### config.mk
export PLATFORM = asap7
export DESIGN_NAME = sram_arbiter_flat
export DESIGN_NICKNAME = d
export VERILOG_FILES = /design/src/rtl/sram_arbiter_if.sv /design/src/rtl/sram_arbiter.sv /design/src/flat_wrapper.sv
export SDC_FILE = /design/constraint.sdc
export NUM_CORES = 1
export LEC_CHECK = 0
export BUFFER_PORTS_ARGS = -buffer_cell BUFx4_ASAP7_75t_R
export CORE_AREA = 1 1 6 6.2
export CORNER = BC
export CTS_BUF_LIST = BUFx2_ASAP7_75t_R
export DETAILED_ROUTE_END_ITERATION = 16
export DIE_AREA = 0 0 7 7.2
export PLACE_DENSITY = 0.88
export SLEW_MARGIN = 30
export SYNTH_ARGS = -nofsm -noshare
export SYNTH_HDL_FRONTEND = slang
export SYNTH_SLANG_ARGS = --single-unit
### constraint.sdc
# times in ps, capacitances in fF
create_clock -name clk -period 420 [get_ports clk]
set_input_delay 84 -clock clk [delete_from_list [all_inputs] [get_ports clk]]
set_output_delay 84 -clock clk [all_outputs]
set_load 2 [all_outputs]
### src/rtl/sram_arbiter_if.sv
// Requester-side bus of the two-port SRAM arbiter.
// Both requesters share one bundle; per-requester fields are bit/slice indexed.
interface sram_arbiter_if #(
  parameter int SIZE       = 16,
  parameter int DATA_WIDTH = 4
);
  localparam int ADDR_WIDTH = $clog2(SIZE);

  logic [1:0]              req_valid;
  logic [1:0]              req_ready;
  logic [1:0]              req_rw;
  logic [2*ADDR_WIDTH-1:0] req_addr;
  logic [2*DATA_WIDTH-1:0] req_wdata;
  logic [1:0]              rsp_valid;
  logic [1:0]              rsp_ready;
  logic [DATA_WIDTH-1:0]   rsp_rdata;

  modport slave (
    input  req_valid, req_rw, req_addr, req_wdata, rsp_ready,
    output req_ready, rsp_valid, rsp_rdata
  );

  modport master (
    output req_valid, req_rw, req_addr, req_wdata, rsp_ready,
    input  req_ready, rsp_valid, rsp_rdata
  );
endinterface

### src/rtl/sram_arbiter.sv
// Two-requester round-robin arbiter in front of a single-port SRAM with
// registered read data. Zero-fills the whole array after every reset.
//
// state     | meaning
// ----------+-----------------------------------------------------------
// INIT      | post-reset zero-fill, one write per cycle, requests blocked
// IDLE      | arbitrate; writes complete here, reads move on
// READ_WAIT | SRAM read data arrives, captured into rsp_rdata at cycle end
// RESP      | rsp_valid to the read owner until it takes the data
module sram_arbiter #(
  parameter  int SIZE       = 16,
  parameter  int DATA_WIDTH = 4,
  localparam int ADDR_WIDTH = $clog2(SIZE)
) (
  input  logic                  clk,
  input  logic                  rst_n,
  sram_arbiter_if.slave         bus,
  output logic                  init_busy,
  output logic                  mem_en,
  output logic                  mem_rw,
  output logic [ADDR_WIDTH-1:0] mem_addr,
  output logic [DATA_WIDTH-1:0] mem_wdata,
  input  logic [DATA_WIDTH-1:0] mem_rdata
);

  typedef enum logic [1:0] {INIT, IDLE, READ_WAIT, RESP} state_t;

  state_t                state;
  state_t                state_nxt;
  logic [ADDR_WIDTH-1:0] fill_cnt;
  logic                  ptr;
  logic                  owner;
  logic                  rd_oor;
  logic [DATA_WIDTH-1:0] rsp_rdata_q;

  logic                  grant;
  logic                  winner;
  logic                  win_rw;
  logic                  win_in_range;
  logic [ADDR_WIDTH-1:0] win_addr;
  logic [DATA_WIDTH-1:0] win_wdata;
  logic [1:0]            req_ready;
  logic [1:0]            rsp_valid;

  // Pick the winner: a lone requester always wins, a tie goes to the pointer.
  always_comb begin
    winner = 1'b0;
    if (bus.req_valid == 2'b11) begin
      winner = ptr;
    end else begin
      winner = bus.req_valid[1];
    end
    win_rw       = winner ? bus.req_rw[1] : bus.req_rw[0];
    win_addr     = winner ? bus.req_addr[2*ADDR_WIDTH-1 -: ADDR_WIDTH]
                          : bus.req_addr[ADDR_WIDTH-1:0];
    win_wdata    = winner ? bus.req_wdata[2*DATA_WIDTH-1 -: DATA_WIDTH]
                          : bus.req_wdata[DATA_WIDTH-1:0];
    // Out-of-range accesses are still accepted but never reach the SRAM.
    win_in_range = ({1'b0, win_addr} < (ADDR_WIDTH+1)'(SIZE));
  end

  // Next state, handshakes and SRAM controls.
  always_comb begin
    state_nxt = state;
    grant     = 1'b0;
    req_ready = 2'b00;
    rsp_valid = 2'b00;
    mem_en    = 1'b0;
    mem_rw    = 1'b0;
    mem_addr  = '0;
    mem_wdata = '0;
    case (state)
      INIT: begin
        // Gated by rst_n so the SRAM sees no enable while reset is held.
        mem_en   = rst_n;
        mem_rw   = 1'b1;
        mem_addr = fill_cnt;
        if (fill_cnt == ADDR_WIDTH'(SIZE - 1)) begin
          state_nxt = IDLE;
        end
      end
      IDLE: begin
        if (|bus.req_valid) begin
          grant             = 1'b1;
          req_ready[winner] = 1'b1;
          mem_en            = win_in_range;
          mem_rw            = win_rw;
          mem_addr          = win_addr;
          mem_wdata         = win_wdata;
          if (!win_rw) begin
            state_nxt = READ_WAIT;
          end
        end
      end
      READ_WAIT: begin
        state_nxt = RESP;
      end
      RESP: begin
        rsp_valid[owner] = 1'b1;
        if (bus.rsp_ready[owner]) begin
          state_nxt = IDLE;
        end
      end
      default: begin
        state_nxt = INIT;
      end
    endcase
  end

  // State register.
  always_ff @(posedge clk or negedge rst_n) begin
    if (!rst_n) begin
      state <= INIT;
    end else begin
      state <= state_nxt;
    end
  end

  // Zero-fill address counter, restarts from 0 on every reset.
  always_ff @(posedge clk or negedge rst_n) begin
    if (!rst_n) begin
      fill_cnt <= '0;
    end else if (state == INIT) begin
      fill_cnt <= fill_cnt + 1'b1;
    end
  end

  // Round-robin pointer and read-owner bookkeeping, updated on each grant.
  always_ff @(posedge clk or negedge rst_n) begin
    if (!rst_n) begin
      ptr    <= 1'b0;
      owner  <= 1'b0;
      rd_oor <= 1'b0;
    end else if (grant) begin
      ptr <= ~winner;
      if (!win_rw) begin
        owner  <= winner;
        rd_oor <= ~win_in_range;
      end
    end
  end

  // Read data capture; an out-of-range read returns zero.
  always_ff @(posedge clk or negedge rst_n) begin
    if (!rst_n) begin
      rsp_rdata_q <= '0;
    end else if (state == READ_WAIT) begin
      rsp_rdata_q <= rd_oor ? '0 : mem_rdata;
    end
  end

  assign init_busy     = (state == INIT);
  assign bus.req_ready = req_ready;
  assign bus.rsp_valid = rsp_valid;
  assign bus.rsp_rdata = rsp_rdata_q;

endmodule

### src/flat_wrapper.sv
// flat-port wrapper written by rule: the top's interface ports become plain ports
module sram_arbiter_flat 
#(
  parameter  int SIZE       = 16,
  parameter  int DATA_WIDTH = 4,
  localparam int ADDR_WIDTH = $clog2(SIZE)
)
  (clk, rst_n, init_busy, mem_en, mem_rw, mem_addr, mem_wdata, mem_rdata, bus_req_valid, bus_req_rw, bus_req_addr, bus_req_wdata, bus_rsp_ready, bus_req_ready, bus_rsp_valid, bus_rsp_rdata);
  sram_arbiter_if #(.SIZE(SIZE), .DATA_WIDTH(DATA_WIDTH)) bus_i ();
  input  logic clk;
  input  logic rst_n;
  output logic init_busy;
  output logic mem_en;
  output logic mem_rw;
  output logic [ADDR_WIDTH-1:0] mem_addr;
  output logic [DATA_WIDTH-1:0] mem_wdata;
  input  logic [DATA_WIDTH-1:0] mem_rdata;
  input wire logic [$bits(bus_i.req_valid)-1:0] bus_req_valid;
  input wire logic [$bits(bus_i.req_rw)-1:0] bus_req_rw;
  input wire logic [$bits(bus_i.req_addr)-1:0] bus_req_addr;
  input wire logic [$bits(bus_i.req_wdata)-1:0] bus_req_wdata;
  input wire logic [$bits(bus_i.rsp_ready)-1:0] bus_rsp_ready;
  output wire logic [$bits(bus_i.req_ready)-1:0] bus_req_ready;
  output wire logic [$bits(bus_i.rsp_valid)-1:0] bus_rsp_valid;
  output wire logic [$bits(bus_i.rsp_rdata)-1:0] bus_rsp_rdata;
  assign bus_i.req_valid = bus_req_valid;
  assign bus_i.req_rw = bus_req_rw;
  assign bus_i.req_addr = bus_req_addr;
  assign bus_i.req_wdata = bus_req_wdata;
  assign bus_i.rsp_ready = bus_rsp_ready;
  assign bus_req_ready = bus_i.req_ready;
  assign bus_rsp_valid = bus_i.rsp_valid;
  assign bus_rsp_rdata = bus_i.rsp_rdata;
  sram_arbiter #(.SIZE(SIZE), .DATA_WIDTH(DATA_WIDTH)) u_core (.clk(clk), .rst_n(rst_n), .bus(bus_i), .init_busy(init_busy), .mem_en(mem_en), .mem_rw(mem_rw), .mem_addr(mem_addr), .mem_wdata(mem_wdata), .mem_rdata(mem_rdata));
endmodule
Yosys cells after proc, flatten, opt, wreduce, memory -nomap -nowiden
Cells that the tools add are included.
W data, S select, Z words.
- reduce and logical (&&, ||, !) cells: 6
- bitwise logic cells: 2
- magnitude comparators: 4
- add/subtract/negate cells: 1
- muxes and demuxes: 27
- equal/unequal tests: 9
- operator list (operator ; number):
    $mux W4 ; 5
    $mux W2 ; 7
    $mux W1 ; 9
    $pmux W2 S4 ; 1
    $pmux W4 S2 ; 1
    $eq A2 B2 Y1 const B ; 3
    $ne A2 B1 Y1 const B ; 3
    $add A4 B1 Y4 const B ; 1
    $eq A4 B4 Y1 const B ; 1
    $lt A1 B2 Y1 const B ; 2
    $pmux W1 S2 ; 2
    $reduce_and A4 Y1 ; 1
    $demux W1 S1 ; 2
    $eq A2 B1 Y1 const B ; 1
    $ge A1 B1 Y1 const B ; 2
    $logic_and A1 B1 Y1 ; 2
    $logic_not A2 Y1 ; 1
    $ne A2 B2 Y1 const B ; 1
    $not A1 Y1 ; 2
    $reduce_and A2 Y1 ; 1
    $reduce_or A2 Y1 ; 1
- register bits after elaboration: 12
- word-level logic and storage cells: 54

Logic depth before layout (Yosys ltp)
Gate-level depths: netlist (run 1).
- depth in word-level cells: 8
- gate-level depth with buffers: 5
- depth with buffers taken out: 4

Least setup slack after synthesis (run 1)
Ideal clock, no wire load.
- path kind: input to output
- start: input bus_req_valid[0]
- end: output mem_addr[1]
- slack: 172.6 ps
- arrival time: 163.4 ps
- data required time: 336.0 ps
- buffers on the path: 1
- stages on the path: 5
- path through: NAND2x1 NAND2x1 BUFx3 AO21x1 AO32x1
- cells in the longest elaborated chain, start to end: 5
- RTL lines (element ; RTL line ; source):
    start, declared ; flat_wrapper.sv:18 ; input wire logic [$bits(bus_i.req_valid)-1:0] bus_req_valid;
    $eq A2 B2 Y1 ; sram_arbiter.sv:48 ; if (bus.req_valid == 2'b11) begin
    $mux W1 ; sram_arbiter.sv:48 ;
    $mux W4 ; sram_arbiter.sv:54 ; win_addr = winner ? bus.req_addr[2*ADDR_WIDTH-1 -: ADDR_WIDTH]
    $mux W4 (*) ; sram_arbiter.sv:83 ; if (|bus.req_valid) begin
    $pmux W4 S2 (*) ; sram_arbiter.sv:72 ; case (state)
    end, declared ; flat_wrapper.sv:15 ; output logic [ADDR_WIDTH-1:0] mem_addr;
Mark *: on every way between the ends. The rest lies on a longest branch, timed or not.

Worst setup path in the final report (run 1)
- start: input bus_req_valid[0]
- end: output mem_addr[3]
The elaborated chain is that of the path after synthesis.

==> impl_metrics.env, run 1 <==
export IMPL_path_max_fanout=11
export IMPL_clockBufferDepth=2
export IMPL_fin_area_sq_um=17.9
export IMPL_synthMostInstantiatedCell="AO21x1"
export IMPL_synth_adder_area_share=0
export IMPL_io_pins=47
export IMPL_cts_root_buffer="BUFx2"
export IMPL_cp_end_kind="primary output"
export IMPL_min_delay_path_depth=1
export IMPL_grt_pass1_wl_um=467
export IMPL_clkTransAtPathRegs_ps=15
export IMPL_fp_dieH_um=7.20
export IMPL_h_tree_depth=1
export IMPL_crit_path_max_incr_delay_ps=36
export IMPL_r2r_start="u_core.ptr$_DFFE_PN0P_"
export IMPL_synthTopCellsByCount="AO21x1, DFFASRHQNx1, INVx1, AND3x1, AND2x2"
export IMPL_dieArea_sq_um=50.4
export IMPL_p_leak_nw=9.83
export IMPL_finalCritPeriodShare=0.753
export IMPL_hold_viol_final=0
export IMPL_maxCapViolations=0
export IMPL_synth_comb_area_leader="simple AND/OR/NAND/NOR gates"
export IMPL_wl_per_cell_um=1.51
export IMPL_numCtsBuffers=3
export IMPL_required_ps=336
export IMPL_drt_total_wl_um=281
export IMPL_crit_buf_inv=2
export IMPL_worst_slew_pin_transition_ps=60.7
export IMPL_syn_to_final_growth_pct=48.7
export IMPL_dp_hpwl_um=232
export IMPL_nets=180
export IMPL_setup_tns_ps=0
export IMPL_arrival_ps=232
export IMPL_finalMaxSlewViolations=0
export IMPL_drtIter0Drc=11
export IMPL_start_kind="input port"
export IMPL_synthArstFlopShare=1.00
export IMPL_hold_path_end="u_core.ptr$_DFFE_PN0P_"
export IMPL_clk_latency_ps=29
export IMPL_fmax_mhz=3160
export IMPL_synth_compound_area_share=0.212
export IMPL_synthSimpleGateAreaFrac=0.256
export IMPL_synth_area_sq_um=12.0
export IMPL_setup_viol=0
export IMPL_ant_nets=0
export IMPL_drive_above_1_share=0.433
export IMPL_antenna_cells=0
export IMPL_cts_sinks=12
export IMPL_yosysTopAreaCell="DFFASRHQNx1"
export IMPL_regArea_sq_um=4.55
export IMPL_ys_flop_type="DFFASRHQNx1"
export IMPL_period_needed_ps=316
export IMPL_nFillCells=139
export IMPL_vias=1080
export IMPL_skew_ps=1.80
export IMPL_multi_input_area_sq_um=6.28
export IMPL_hold_path_class="reg -> reg"
export IMPL_r2r_cells=4
export IMPL_cts_setup_buffers=0
export IMPL_start_util=0.498
export IMPL_crit_type="in -> out"
export IMPL_place_area_sq_um=17.6
export IMPL_rsz0062_at_grt="false"
export IMPL_cts_resized_gates=0
export IMPL_powerDensity_nw_per_um2=17700
export IMPL_grt_ovfl_total=0
export IMPL_crit_family="simple AND/OR/NAND/NOR gates"
export IMPL_die_x_um=7
export IMPL_r2r_end="u_core.state[0]$_DFFE_PN0P_"
export IMPL_drc=0
export IMPL_drt_pre_antenna_iters=2
export IMPL_maxSlewHeadroom=0.810
export IMPL_hold_buffers=0
export IMPL_path_cells="BUFx4 -> NAND2x1 -> NAND2x1 -> AO21x1 -> AO32x1 -> BUFx4"
export IMPL_avgSynthCellArea_sq_um=0.126
export IMPL_io_buffers=46
export IMPL_grt_max_degree=14
export IMPL_num_rows=18
export IMPL_status="complete, no violations"
export IMPL_ys_top_cells_by_area="DFFASRHQNx1, AO21x1, AND3x1"
export IMPL_globalplace_congestion=0.502
export IMPL_reg2reg_setup_slack_ps=237
export IMPL_ys_seq_area_frac=0.379
export IMPL_track_usage=0.0731
export IMPL_ir_drop_mv=7.67
export IMPL_cp_slowest_cell="NAND2x1"
export IMPL_core_area_sq_um=24.1
export IMPL_grt_pass1_vias=1082
export IMPL_synth_xor_xnor_area_share=0.0546
export IMPL_synth_cells=95
export IMPL_synth_top_area_frac=0.379
export IMPL_synth_distinct_cells=22
export IMPL_cts_tree="built"
export IMPL_vias_per_cell=5.81
export IMPL_yosysWarningCount=1
export IMPL_hp_start="u_core.ptr$_DFFE_PN0P_"
export IMPL_ys_ff_latch=12
power by group:
group / total (W) / internal (W) / switching [W]
Combinational: 0.000193 / 0.000111 / 0.0000815
Sequential: 0.000100 / 0.0000751 / 0.0000252
Clock: 0.0000225 / 0.00000966 / 0.0000128
Total: 0.000316 / 0.000196 / 0.000120
registers in the layout, summed over array words and instances, names as in the netlist:
register / count
u_core.state: 2
u_core.owner: 1
u_core.bus.rsp_rdata: 4
u_core.fill_cnt: 4
u_core.ptr: 1
metal layers:
metal | wire, um | GRT usage
M2 | 93 | 0.146
M3 | 131 | 0.141
M4 | 28 | 0.0328
M5 | 27 | 0.0422
M6 | 0 | 0
M7 | 0 | 0
logic make-up after synthesis:
group           count (synthesis)
buf+inv                        17
flops                          12
xor+xnor                        4
other cells                     1
compound gates                 26
simple gates                   35
placed cells by master, fill, tap and decap left out:
cell          n
AOI21x1       2
INVx1        11
XNOR2x1       1
AND2x2        9
OR4x1         1
TIEHIx1      12
OA211x2       1
DFFASRHQNx1  12
BUFx4        46
OR3x1         4
AO21x1       18
NOR2x1        6
NAND2x1       4
BUFx2         3
AOI211x1      1
AND3x1       10
OR2x2         1
XNOR2x2       3
INVx2         1
OA21x2        1
AO32x1        3
worst max path at each step:
stage	start	slack [ps]	cells past startpoint	to
after floorplan	bus_req_valid[0]	173	5	mem_addr[1]
after global placement	bus_req_valid[0]	109	6	mem_addr[3]
after detailed placement	bus_req_valid[0]	105	6	mem_addr[1]
after CTS	bus_req_valid[0]	105	6	mem_addr[3]
after global routing	bus_req_valid[0]	99	6	mem_addr[2]
final	bus_req_valid[0]	104	6	mem_addr[3]
through the flow:
stage | cells | worst slack, ps | power, W | util | hold slack [ps]
2_1_floorplan | 106 | 173 | 0.000234 | - | 39.7
3_3_place_gp | 183 | 109 | 0.000292 | 0.731 | 42.0
3_5_place_dp | 183 | 105 | 0.000294 | 0.731 | 41.1
4_1_cts | 186 | 105 | 0.000316 | 0.740 | 41.3
5_1_grt | 186 | 99.2 | 0.000327 | 0.740 | 42.5
6_report | 186 | 104 | 0.000316 | 0.740 | 41.2
final cells by class:
class                   instances  share of cell area
flip-flops and latches         12               0.255
tie cells                      12              0.0294
well taps                      36              0.0588
repair buffers                 46               0.263
clock buffers                   3              0.0122
multi-input cells              65               0.352
inverters                      12              0.0302
No activity file was read; power rests on OpenSTA's default activity.
==> run 2, diff against run 1 <==
--- a/config.mk
+++ b/config.mk
@@ -6,12 +6,12 @@
 export NUM_CORES = 1
 export LEC_CHECK = 0
 export BUFFER_PORTS_ARGS = -buffer_cell BUFx4_ASAP7_75t_R
-export CORE_AREA = 1 1 6 6.2
+export CORE_AREA = 1 1 6.2 6.4
 export CORNER = BC
 export CTS_BUF_LIST = BUFx2_ASAP7_75t_R
 export DETAILED_ROUTE_END_ITERATION = 16
-export DIE_AREA = 0 0 7 7.2
-export PLACE_DENSITY = 0.88
+export DIE_AREA = 0 0 7.2 7.4
+export PLACE_DENSITY = 0.83
 export SLEW_MARGIN = 30
 export SYNTH_ARGS = -nofsm -noshare
 export SYNTH_HDL_FRONTEND = slang
==> constraint.sdc (replaced) <==
# times in ps, capacitances in fF
create_clock -name clk -period 310 [get_ports clk]
set_input_delay 62 -clock clk [delete_from_list [all_inputs] [get_ports clk]]
set_output_delay 62 -clock clk [all_outputs]
set_load 2 [all_outputs]
==> run 2 against run 1 <==
  * Clock power up 52%
  * Routed wire length down 1.1%
  * Sequential power up 36%
  * Global-route usage down 0.42 points
  * Highest routed layer unchanged
  * Worst setup slack worse by 71 ps
  * Clock skew up 0.080 ps
  * Non-clock buffer count unchanged
==> impl_metrics.env, run 2 (same netlist as run 1, synthesis figures left out) <==
export IMPL_status="complete, no violations"
export IMPL_start_kind="flop"
export IMPL_finalCritPeriodShare=0.894
export IMPL_fin_area_sq_um=18.0
export IMPL_skew_ps=1.88
export IMPL_clk_latency_ps=30
export IMPL_die_x_um=7.20
export IMPL_p_leak_nw=9.87
export IMPL_maxSlewHeadroom=0.814
export IMPL_dieArea_sq_um=53.3
export IMPL_arrival_ps=215
export IMPL_drt_pre_antenna_iters=2
export IMPL_start_util=0.457
export IMPL_cts_setup_buffers=0
export IMPL_r2r_cells=4
export IMPL_reg2reg_setup_slack_ps=133
export IMPL_hold_ws_ps=30.8
export IMPL_nets=180
export IMPL_io_pins=47
export IMPL_nFillCells=154
export IMPL_drt_total_wl_um=278
export IMPL_crit_end="mem_addr[1]"
export IMPL_hold_path_class="in -> async"
export IMPL_r2r_start="u_core.ptr$_DFFE_PN0P_"
export IMPL_path_max_fanout=11
export IMPL_cts_root_buffer="BUFx2"
export IMPL_place_area_sq_um=17.7
export IMPL_final_common_cell="BUFx4"
export IMPL_cts_sinks=12
export IMPL_cp_slowest_cell="DFFASRHQNx1"
export IMPL_regArea_sq_um=4.55
export IMPL_hold_viol_final=0
export IMPL_grt_pass1_wl_um=461
export IMPL_vias_per_cell=5.50
export IMPL_powerDensity_nw_per_um2=23900
export IMPL_wl_m4_um=43
export IMPL_required_ps=248
export IMPL_globalplace_congestion=0.513
export IMPL_final_cell_mix="BUFx4, AO21x1, DFFASRHQNx1, TIEHIx1, INVx1"
export IMPL_r2r_end="u_core.owner$_DFFE_PN0P_"
export IMPL_multi_input_area_sq_um=6.28
export IMPL_setup_tns_ps=0
export IMPL_power_total_w=0.000430
export IMPL_drtIter0Drc=45
export IMPL_dp_hpwl_um=239
export IMPL_syn_to_final_growth_pct=49.6
export IMPL_rsz0062_at_grt="false"
export IMPL_io_buffers=46
export IMPL_critical_path_most_common_cell="NAND2x1"
export IMPL_wl_per_cell_um=1.47
export IMPL_wl_m2_um=95
export IMPL_setup_viol=0
export IMPL_drive_above_1_share=0.437
export IMPL_grt_pass1_vias=1051
export IMPL_worst_slew_pin_transition_ps=59.6
export IMPL_track_usage=0.0690
export IMPL_grt_max_degree=14
export IMPL_ir_drop_mv=8.81
export IMPL_finalMaxSlewViolations=0
export IMPL_clkTransAtPathRegs_ps=17
export IMPL_crit_type="reg -> out"
export IMPL_period_needed_ps=277
export IMPL_crit_path_max_incr_delay_ps=49
export IMPL_cts_resized_gates=0
export IMPL_hold_buffers=0
export IMPL_path_cells="NAND2x1 -> NAND2x1 -> AO21x1 -> AO32x1 -> BUFx4"
export IMPL_drc=0
export IMPL_numCtsBuffers=3
export IMPL_cp_end_kind="primary output"
export IMPL_maxCapViolations=0
export IMPL_num_rows=19
export IMPL_fmax_mhz=3610
export IMPL_cts_tree="built"
export IMPL_ant_nets=0
export IMPL_vias=1040
export IMPL_core_area_sq_um=26.3
export IMPL_antenna_cells=0
export IMPL_fp_dieH_um=7.40
export IMPL_clockBufferDepth=2
export IMPL_crit_start="u_core.ptr$_DFFE_PN0P_"
export IMPL_wl_m3_um=124
export IMPL_h_tree_depth=1
export IMPL_grt_ovfl_total=0
-- run 2: cell types whose count changed in the layout (fill, tap and decap cells not counted), sizes merged --
| cell | before | now |
|---|---|---|
| INV | 12 | 13 |
-- run 2: layout make-up --
| cell class | instances | area share |
|---|---|---|
| timing repair buffer | 46 | 0.261 |
| clock buffer | 3 | 0.0122 |
| tap | 38 | 0.0616 |
| clock inverter | 1 | 0.00324 |
| sequential | 12 | 0.253 |
| inverter | 12 | 0.0300 |
| tie | 12 | 0.0292 |
| multi-input combinational | 65 | 0.350 |
-- run 2: layer usage --
layer,GRT usage,part of all wire,vias up
M1,-,-,414
M2,0.127,0.34,548
M3,0.133,0.45,64
M4,0.0503,0.15,14
M5,0.0319,0.050,0
M6,0,0,0
M7,0,0,-
-- run 2: critical path: cells and delay by family, from the launching register on --
family | cells | cell delay [ps]
DFF | 1 | 49
buffers and inverters | 1 | 19
AOI/OAI and AO/OA | 2 | 44
and+or+nand+nor | 2 | 70
-- run 2: stage by stage --
step | instances | util | setup WS, ps
2_1_floorplan | 106 | - | 107
3_3_place_gp | 185 | 0.673 | 43.3
3_5_place_dp | 185 | 0.673 | 41.4
4_1_cts | 189 | 0.683 | 33.1
5_1_grt | 189 | 0.683 | 23.5
6_report | 189 | 0.683 | 32.7
-- run 2: worst min-delay path by stage --
stage | startpoint | to | slack [ps] | depth (start not counted)
3_3_place_gp | u_core.ptr$_DFFE_PN0P_ | u_core.ptr$_DFFE_PN0P_ | 41 | 1
6_report | rst_n | u_core.ptr$_DFFE_PN0P_ | 31 | 1
2_1_floorplan | u_core.ptr$_DFFE_PN0P_ | u_core.ptr$_DFFE_PN0P_ | 40 | 1
3_5_place_dp | u_core.ptr$_DFFE_PN0P_ | u_core.ptr$_DFFE_PN0P_ | 42 | 1
4_1_cts | rst_n | u_core.bus.rsp_rdata[3]$_DFFE_PN0P_ | 30 | 1
5_1_grt | rst_n | u_core.bus.rsp_rdata[3]$_DFFE_PN0P_ | 30 | 1
-- run 2: report_power, final --
part	internal [W]	total, W	leakage (nW)	switching, W
registers	0.000102	0.000136	1.41	0.0000343
logic	0.000151	0.000260	8.29	0.000109
clock network	0.0000141	0.0000342	0.163	0.0000202
total	0.000267	0.000430	9.87	0.000164
==> run 3, diff against run 2 <==
--- a/config.mk
+++ b/config.mk
@@ -12,6 +12,7 @@
 export DETAILED_ROUTE_END_ITERATION = 16
 export DIE_AREA = 0 0 7.2 7.4
 export PLACE_DENSITY = 0.83
+export RECOVER_POWER = 100
 export SLEW_MARGIN = 30
 export SYNTH_ARGS = -nofsm -noshare
 export SYNTH_HDL_FRONTEND = slang
==> run 3 against run 2 <==
  * Die area unchanged
  * Clock skew hardly changed
  * Sequential share of layout area grew 0.062 points
  * Combinational power about the same
  * Via count did not move
  * Critical path type unchanged
  * Critical endpoint unchanged
  * Largest power group unchanged
==> impl_metrics.env, run 3 (same netlist as run 1, synthesis figures left out) <==
export IMPL_vias_per_cell=5.50
export IMPL_hold_ws_ps=32.9
export IMPL_cts_root_buffer="BUFx2"
export IMPL_worst_slew_pin_transition_ps=59.6
export IMPL_ant_nets=0
export IMPL_drt_total_wl_um=278
export IMPL_start_util=0.457
export IMPL_grt_ovfl_total=0
export IMPL_num_rows=19
export IMPL_utilization=0.681
export IMPL_ir_drop_mv=8.81
export IMPL_powerDensity_nw_per_um2=23900
export IMPL_syn_to_final_growth_pct=49.3
export IMPL_required_ps=248
export IMPL_cp_end_kind="primary output"
export IMPL_p_int_w=0.000266
export IMPL_fp_dieH_um=7.40
export IMPL_grt_max_degree=14
export IMPL_nFillCells=155
export IMPL_status="complete, no violations"
export IMPL_antenna_cells=0
export IMPL_grt_pass1_vias=1051
export IMPL_drc=0
export IMPL_core_area_sq_um=26.3
export IMPL_worst_slack_ps=32.7
export IMPL_cts_tree="built"
export IMPL_hold_path_class="in -> async"
export IMPL_vias=1040
export IMPL_hold_buffers=0
export IMPL_critical_path_most_common_cell="NAND2x1"
export IMPL_track_usage=0.0690
export IMPL_clockBufferDepth=2
export IMPL_crit_path_max_incr_delay_ps=49
export IMPL_swShare=0.380
export IMPL_p_seq_frac=0.315
export IMPL_die_x_um=7.20
export IMPL_setup_tns_ps=0
export IMPL_start_kind="flop"
export IMPL_p_comb_frac=0.605
export IMPL_drt_pre_antenna_iters=2
export IMPL_h_tree_depth=1
export IMPL_dp_hpwl_um=239
export IMPL_path_max_fanout=11
export IMPL_fmax_mhz=3610
export IMPL_cp_slowest_cell="DFFASRHQNx1"
export IMPL_drtIter0Drc=45
export IMPL_cts_resized_gates=0
export IMPL_io_buffers=46
export IMPL_setup_viol=0
export IMPL_path_cells="NAND2x1 -> NAND2x1 -> AO21x1 -> AO32x1 -> BUFx4"
export IMPL_finalCritPeriodShare=0.894
export IMPL_numCtsBuffers=3
export IMPL_period_needed_ps=277
export IMPL_clk_latency_ps=30
export IMPL_final_common_cell="BUFx4"
export IMPL_crit_type="reg -> out"
export IMPL_dieArea_sq_um=53.3
export IMPL_power_total_w=0.000429
export IMPL_final_cell_mix="BUFx4, AO21x1, INVx1, DFFASRHQNx1, TIEHIx1"
export IMPL_hold_viol_final=0
export IMPL_grt_pass1_wl_um=461
export IMPL_cts_setup_buffers=0
export IMPL_arrival_ps=215
export IMPL_p_leak_nw=9.81
export IMPL_maxCapViolations=0
export IMPL_cts_sinks=12
export IMPL_clkTransAtPathRegs_ps=17
export IMPL_maxSlewHeadroom=0.814
export IMPL_dp_slack_ps=41.4
export IMPL_power_frac_clock=0.080
export IMPL_rsz0062_at_grt="false"
export IMPL_finalMaxSlewViolations=0
export IMPL_globalplace_congestion=0.513
export IMPL_nets=180
export IMPL_io_pins=47
export IMPL_switching_power_w=0.000163
export IMPL_multi_input_area_sq_um=6.28
export IMPL_wl_per_cell_um=1.47
export IMPL_regArea_sq_um=4.55
export IMPL_drive_above_1_share=0.430
export IMPL_skew_ps=1.88
==> run 3: cell types whose count changed in the layout (fill, tap and decap cells not counted) <==
cell   delta
BUFx2     +1
BUFx4     -1
INVx1     +1
INVx2     -1
==> run 3: final timing paths <==
| check | from | endpoint | slack, ps | cells past startpoint |
|---|---|---|---|---|
| hold reg to reg | u_core.ptr$_DFFE_PN0P_ | u_core.ptr$_DFFE_PN0P_ | 42 | 1 |
| setup reg to reg | u_core.ptr$_DFFE_PN0P_ | u_core.owner$_DFFE_PN0P_ | 133 | 4 |
| max in group asynchronous | rst_n | u_core.fill_cnt[2]$_DFFE_PN0P_ | 267 | 1 |
| setup / recovery | u_core.ptr$_DFFE_PN0P_ | mem_addr[1] | 33 | 5 |
| min in group clk | u_core.ptr$_DFFE_PN0P_ | u_core.ptr$_DFFE_PN0P_ | 42 | 1 |
| hold / removal | rst_n | u_core.ptr$_DFFE_PN0P_ | 33 | 1 |
==> run 3: final cells by class <==
class                      instances  area share
tie                               12      0.0293
clock inverter                     1     0.00325
clock buffer                       3      0.0122
timing repair buffer              46       0.260
tap                               38      0.0618
sequential                        12       0.254
inverter                          12      0.0293
multi-input combinational         65       0.350
==> run 3: worst max-delay path, delay by kind of cell (launching register included) <==
family	cells	cell delay, ps
flops	1	49
compound gates	2	44
simple gates	2	70
buf+inv	1	19
==> run 3: power groups by stage <==
stage	registers [W]	clock network [W]	logic, W
final	0.000135	0.0000342	0.000260
after global placement	0.000137	0	0.000260
after CTS	0.000136	0.0000347	0.000263
after floorplan	0.000128	0	0.000190
after detailed placement	0.000137	0	0.000262
after global routing	0.000138	0.0000359	0.000272
==> run 3: per-layer routing <==
| metal | global-route usage | vias to the layer above | wire length, um |
|---|---|---|---|
| M7 | 0 | - | 0 |
| M6 | 0 | 0 | 0 |
| M5 | 0.0319 | 0 | 14 |
| M4 | 0.0503 | 14 | 43 |
| M3 | 0.133 | 64 | 124 |
| M2 | 0.127 | 548 | 95 |
| M1 | - | 414 | - |
==> run 3: stage by stage <==
stage	std cells	cell area [sq um]
after global placement	185	17.7
after floorplan	106	12.5
after CTS	189	18.0
after detailed placement	185	17.7
final	189	17.9
after global routing	189	17.9
